File: src/rtl/switch_output_arbiter.sv
// Crossbar output arbiter: one round-robin FSM per output, packet-level locks held
// until the owning input signals done, plus an optional per-output hold watchdog.
module switch_output_arbiter #(
    parameter int  NUM_PORTS = 4,
    parameter int  MAX_HOLD  = 64,
    localparam int SEL_W     = $clog2(NUM_PORTS)
) (
    input  logic                           clk,
    input  logic                           rst,
    input  logic [NUM_PORTS*NUM_PORTS-1:0] req_i,
    input  logic [NUM_PORTS-1:0]           done_i,
    output logic [NUM_PORTS-1:0]           grant_o,
    output logic [NUM_PORTS*SEL_W-1:0]     mux_sel_o,
    output logic [NUM_PORTS-1:0]           active_o,
    output logic [NUM_PORTS-1:0]           timeout_o,
    output logic [NUM_PORTS-1:0]           req_err_o
);

    localparam int                HOLD_W    = (MAX_HOLD > 0) ? $clog2(MAX_HOLD + 1) : 1;
    localparam logic [HOLD_W-1:0] HOLD_LAST = HOLD_W'((MAX_HOLD > 0) ? MAX_HOLD - 1 : 0);
    localparam logic [SEL_W-1:0]  LAST_PORT = SEL_W'(NUM_PORTS - 1);
    localparam bit                WATCHDOG  = (MAX_HOLD > 0);

    typedef enum logic {
        IDLE = 1'b0,
        BUSY = 1'b1
    } state_t;

    // Per-output arbitration state.
    state_t            state    [NUM_PORTS];
    logic [SEL_W-1:0]  ptr      [NUM_PORTS];
    logic [SEL_W-1:0]  sel      [NUM_PORTS];
    logic [HOLD_W-1:0] hold_cnt [NUM_PORTS];

    logic [NUM_PORTS-1:0] cand     [NUM_PORTS];
    logic [SEL_W-1:0]     pick_idx [NUM_PORTS];
    logic [NUM_PORTS-1:0] pick_valid;
    logic [NUM_PORTS-1:0] win;
    logic [NUM_PORTS-1:0] done_hit;
    logic [NUM_PORTS-1:0] expire;
    logic [NUM_PORTS-1:0] claimed;
    logic [NUM_PORTS-1:0] grant_next;
    logic [NUM_PORTS-1:0] req_err_next;

    // cand[o][p]: idle output o sees a request from an input that owns nothing yet.
    always_comb begin
        for (int o = 0; o < NUM_PORTS; o++) begin
            // NOTE: every always_comb output gets a default first so no latch is inferred.
            cand[o] = '0;
            for (int p = 0; p < NUM_PORTS; p++) begin
                cand[o][p] = req_i[p*NUM_PORTS + o] && !grant_o[p] && (state[o] == IDLE);
            end
        end
    end

    always_comb begin
        int s;
        s          = 0;
        pick_valid = '0;
        for (int o = 0; o < NUM_PORTS; o++) begin
            pick_idx[o] = '0;
            for (int k = 0; k < NUM_PORTS; k++) begin
                s = int'(ptr[o]) + k;
                if (s >= NUM_PORTS) begin
                    s = s - NUM_PORTS;
                end
                if (!pick_valid[o] && cand[o][SEL_W'(s)]) begin
                    pick_valid[o] = 1'b1;
                    pick_idx[o]   = SEL_W'(s);
                end
            end
        end
    end

    // Outputs are visited in index order, so the lowest output claims a contested input.
    always_comb begin
        claimed    = '0;
        win        = '0;
        done_hit   = '0;
        expire     = '0;
        grant_next = grant_o;
        for (int o = 0; o < NUM_PORTS; o++) begin
            if (pick_valid[o] && !claimed[pick_idx[o]]) begin
                win[o]                   = 1'b1;
                claimed[pick_idx[o]]     = 1'b1;
                grant_next[pick_idx[o]]  = 1'b1;
            end
            done_hit[o] = (state[o] == BUSY) && done_i[sel[o]];
            expire[o]   = WATCHDOG && (state[o] == BUSY) && !done_hit[o]
                          && (hold_cnt[o] == HOLD_LAST);
            if (done_hit[o] || expire[o]) begin
                grant_next[sel[o]] = 1'b0;
            end
        end
    end

    always_comb begin
        req_err_next = '0;
        for (int p = 0; p < NUM_PORTS; p++) begin
            req_err_next[p] = ($countones(req_i[p*NUM_PORTS +: NUM_PORTS]) > 1);
        end
    end

    // NOTE: sequential state uses non-blocking assignments only, so every flop samples pre-edge values.
    always_ff @(posedge clk) begin
        if (rst) begin
            // NOTE: the per-output arrays are a handful of flops, not RAM, so resetting them is cheap and required.
            for (int o = 0; o < NUM_PORTS; o++) begin
                state[o]    <= IDLE;
                ptr[o]      <= '0;
                sel[o]      <= '0;
                hold_cnt[o] <= '0;
            end
            grant_o   <= '0;
            timeout_o <= '0;
            req_err_o <= '0;
        end else begin
            grant_o   <= grant_next;
            req_err_o <= req_err_next;
            for (int o = 0; o < NUM_PORTS; o++) begin
                timeout_o[o] <= 1'b0;
                case (state[o])
                    IDLE: begin
                        if (win[o]) begin
                            state[o]    <= BUSY;
                            sel[o]      <= pick_idx[o];
                            hold_cnt[o] <= '0;
                        end
                    end
                    BUSY: begin
                        if (done_hit[o] || expire[o]) begin
                            state[o]     <= IDLE;
                            ptr[o]       <= (sel[o] == LAST_PORT) ? '0 : sel[o] + SEL_W'(1);
                            sel[o]       <= '0;
                            hold_cnt[o]  <= '0;
                            timeout_o[o] <= expire[o];
                        end else if (hold_cnt[o] != '1) begin
                            hold_cnt[o] <= hold_cnt[o] + HOLD_W'(1);
                        end
                    end
                    default: begin
                        state[o] <= IDLE;
                    end
                endcase
            end
        end
    end

    always_comb begin
        mux_sel_o = '0;
        active_o  = '0;
        for (int o = 0; o < NUM_PORTS; o++) begin
            mux_sel_o[o*SEL_W +: SEL_W] = sel[o];
            active_o[o]                 = (state[o] == BUSY);
        end
    end

endmodule

File: config.mk
export PLATFORM = asap7
export DESIGN_NAME = switch_output_arbiter
export DESIGN_NICKNAME = d
export VERILOG_FILES = /design/src/rtl/switch_output_arbiter.sv
export SDC_FILE = /design/constraint.sdc
export NUM_CORES = 1
export LEC_CHECK = 0
export BUFFER_PORTS_ARGS = -buffer_cell BUFx2_ASAP7_75t_R
export CORE_MARGIN = 1
export CORE_UTILIZATION = 38
export CORNER = TC
export DETAILED_ROUTE_END_ITERATION = 8
export GPL_TIMING_DRIVEN = 0
export PLACE_DENSITY = 0.6
export SLEW_MARGIN = 20
export SYNTH_ARGS = -nofsm -noshare
export SYNTH_HDL_FRONTEND = slang
export SYNTH_SLANG_ARGS = --single-unit
export TNS_END_PERCENT = 50
File: constraint.sdc
# times in ps, capacitances in fF
create_clock -name clk -period 940 [get_ports clk]
set_clock_uncertainty 5 [all_clocks]
set_input_delay 188 -clock clk [delete_from_list [all_inputs] [get_ports clk]]
set_output_delay 188 -clock clk [all_outputs]
set_load 1 [all_outputs]
==> results.json <==
{
  "synth_area_leader_cell": "DFFHQNx1",
  "synthCells": 528,
  "p_leak_nw": 59.59,
  "synth-xor-area-share_pct": 1.513,
  "io_pins": 46,
  "rows": 47,
  "drive_above_1_share_pct": 34.07,
  "synth-seq-cells": 60,
  "period_minus_slack_ps": 479.4,
  "rsz0062_at_grt": "false",
  "fmax_mhz": 2086,
  "cts_made_buffers": 9,
  "core_area_um2": 163.8,
  "yosys-top-cells-count": "INVx1, DFFHQNx1, NAND2x1",
  "setup_tns_ps": 0,
  "cts.sinks": 60,
  "grt_max_degree": 12,
  "grt_pass1_vias": 4571,
  "rrSetupSlack_ps": 514,
  "seq_area_frac_synth_pct": 27.50,
  "pre_cts_ws_ps": 394.5,
  "grtUsageTotal_pct": 7.940,
  "seqPwrFrac_pct": 23.0,
  "synth_compound_gate_area_share_pct": 33.97,
  "post_cts_resize_count": 0,
  "worst_pin_slew_ps": 82.67,
  "crit_type": "primary input to flop",
  "yosysMostFrequentCell": "INVx1",
  "rr_worst_depth": 10,
  "postCtsHoldBufs": 0,
  "finalHoldViolations": 0,
  "yosysWarnings": 1,
  "grt.overflow.total": 0,
  "cts_max_level": 3,
  "ys.flop_type": "DFFHQNx1",
  "syn_to_final_growth_pct": 13.04,
  "via_per_inst": 7.536,
  "finalSetupViolations": 0,
  "synth.distinct_cells": 39,
  "synth-simple-area-share_pct": 27.66,
  "whs_path_depth": 1,
  "cap_viol_max_count": 0,
  "die_w_um": 14.94,
  "hp-class": "flop to flop",
  "max-vdd-ir-drop_v": 0.001502,
  "die_area_um2": 223.1,
  "antenna_left": 0,
  "p_sw_mw": 0.2202,
  "route.detailed.drc": 0,
  "p_comb_share_pct": 61.8,
  "synth_comb_area_leader": "compound AO/OA/AOI/OAI gates",
  "fin_ws_ps": 460.6,
  "critPathLaunchType": "primary input",
  "routed_wirelength_mm": 1.459,
  "final_nets": 604,
  "clk_latency_ps": 63,
  "clk_pin_slew_worst_paths_ps": 22,
  "p_int_mw": 0.2936,
  "ctsRootBufferMaster": "BUFx4",
  "power.density_nw_per_um2": 7146,
  "postCtsSetupBuffers": 0,
  "clockBufferDepth": 2,
  "crit_path_end_kind": "flop",
  "dp_hpwl_mm": 1.145,
  "outcome": "complete, no violations",
  "io_buffers": 43,
  "grt_pass1_wl_mm": 2.263,
  "finalCritPeriodShare_pct": 51.00,
  "vias": 5132,
  "wl_per_cell_um": 2.142,
  "synth_area_per_cell_um2": 0.1205,
  "slew_headroom_pct": 74.16,
  "path_max_fanout": 6,
  "switching_share_pct": 42.86,
  "cp.arrival_ps": 523,
  "synth_area_leaders": "DFFHQNx1, NAND2x1, AO21x1",
  "clkPwrFrac_pct": 15.2,
  "cts_tree": "built",
  "first_pass_iters": 4,
  "synth.cell_area_um2": 63.61,
  "synth_fa_ha_area_share_pct": 1.031,
  "globalplace.congestion": 0.5928,
  "syn_nets": 550,
  "dr.first_iter.drc_count": 121,
  "slew_violations": 0,
  "async_flop_share_pct": 0,
  "synth_top_area_share_pct": 27.50,
  "initial_core_util_pct": 38.84,
  "fill_cells": 812,
  "required_ps": 984,
  "fp.dieH_um": 14.94,
  "num_antenna_cells": 0
}
## layout make-up
cell class / count / area, um^2 / share of cell area [%]
Buffer: 26 / 2.202 / 3.062
Multi-Input combinational cell: 372 / 40.82 / 56.77
Sequential cell: 60 / 17.50 / 24.33
Clock buffer: 13 / 2.202 / 3.062
Timing Repair Buffer: 43 / 3.135 / 4.359
Clock inverter: 3 / 0.2187 / 0.3041
Inverter: 70 / 3.091 / 4.298
Tap cell: 94 / 2.741 / 3.812
## metrics by stage
step / instances / power [mW] / hold slack (ps) / cell area, um^2 / utilization [%]
floorplan: 528 / 0.3898 / 46.53 / 63.61 / -
CTS: 681 / 0.5138 / 48.93 / 71.91 / 43.91
global placement: 665 / 0.4347 / 47.85 / 69.49 / 42.43
finish: 681 / 0.5139 / 48.31 / 71.91 / 43.91
global route: 681 / 0.5331 / 50.09 / 71.91 / 43.91
detailed placement: 665 / 0.4365 / 48.89 / 69.49 / 42.43
## cell families (layout without fill, tap and decap cells)
logic type / Yosys count / in the layout
adder cells (fa/ha/maj): 5 / 5
buffers and inverters: 96 / 155
flip-flops: 60 / 60
AND/OR/NAND/NOR: 190 / 190
AO/OA/AOI/OAI: 171 / 171
XOR/XNOR: 6 / 6
## power groups by stage
stage	Clock (mW)	Combinational, mW	Sequential, mW
2_1_floorplan	0	0.271	0.118
3_3_place_gp	0	0.314	0.121
3_5_place_dp	0	0.315	0.121
4_1_cts	0.0795	0.316	0.118
5_1_grt	0.0821	0.332	0.119
6_report	0.0781	0.318	0.118
## layout by cell type, fill, tap and decap left out, types with 7 or more instances in the layout
master	n
AND2x2	32
AND3x1	29
OAI21x1	13
BUFx4	9
BUFx2	64
AO32x1	23
INVx1	68
NAND2x1	41
AO31x2	8
OR3x1	28
OA21x2	18
AOI211x1	10
NOR2x1	18
OR2x2	10
DFFHQNx1	60
AND4x1	15
OA211x2	23
OR4x1	7
AOI21x1	12
AO21x1	39
## worst max-delay path, cell delays in order
cell and delay (ps):
BUFx2 22, AND2x2 31, AO21x1 26, AO31x2 21
OA211x2 38, BUFx6f 22, AO21x1 26, MAJx2 39
OA211x2 44, NOR3x1 27, AO32x1 34
## registers in the layout, indices dropped and copies added, names as in the netlist
| name | count |
|---|---|
| state | 4 |
| timeout_o | 4 |
| sel | 8 |
| grant_o | 4 |
| ptr | 8 |
| req_err_o | 4 |
| hold_cnt | 28 |
## worst paths after layout
path	to	startpoint
hold reg to reg	hold_cnt[1][5]$_SDFFCE_PN0P_	hold_cnt[1][5]$_SDFFCE_PN0P_
setup reg to reg	hold_cnt[2][2]$_SDFFCE_PN0P_	grant_o[1]$_SDFF_PP0_
setup / recovery	hold_cnt[2][2]$_SDFFCE_PN0P_	req_i[1]
hold / removal	hold_cnt[1][5]$_SDFFCE_PN0P_	hold_cnt[1][5]$_SDFFCE_PN0P_
## layer usage
metal	GRT usage, %	wire [um]	vias up
M4	2.369	114	34
M5	2.337	36	0
M7	0	0	-
M3	15.32	706	289
M2	18.60	602	2799
M1	-	-	2010
M6	0	0	0
Note: power is estimated with default switching activity, not from simulation.
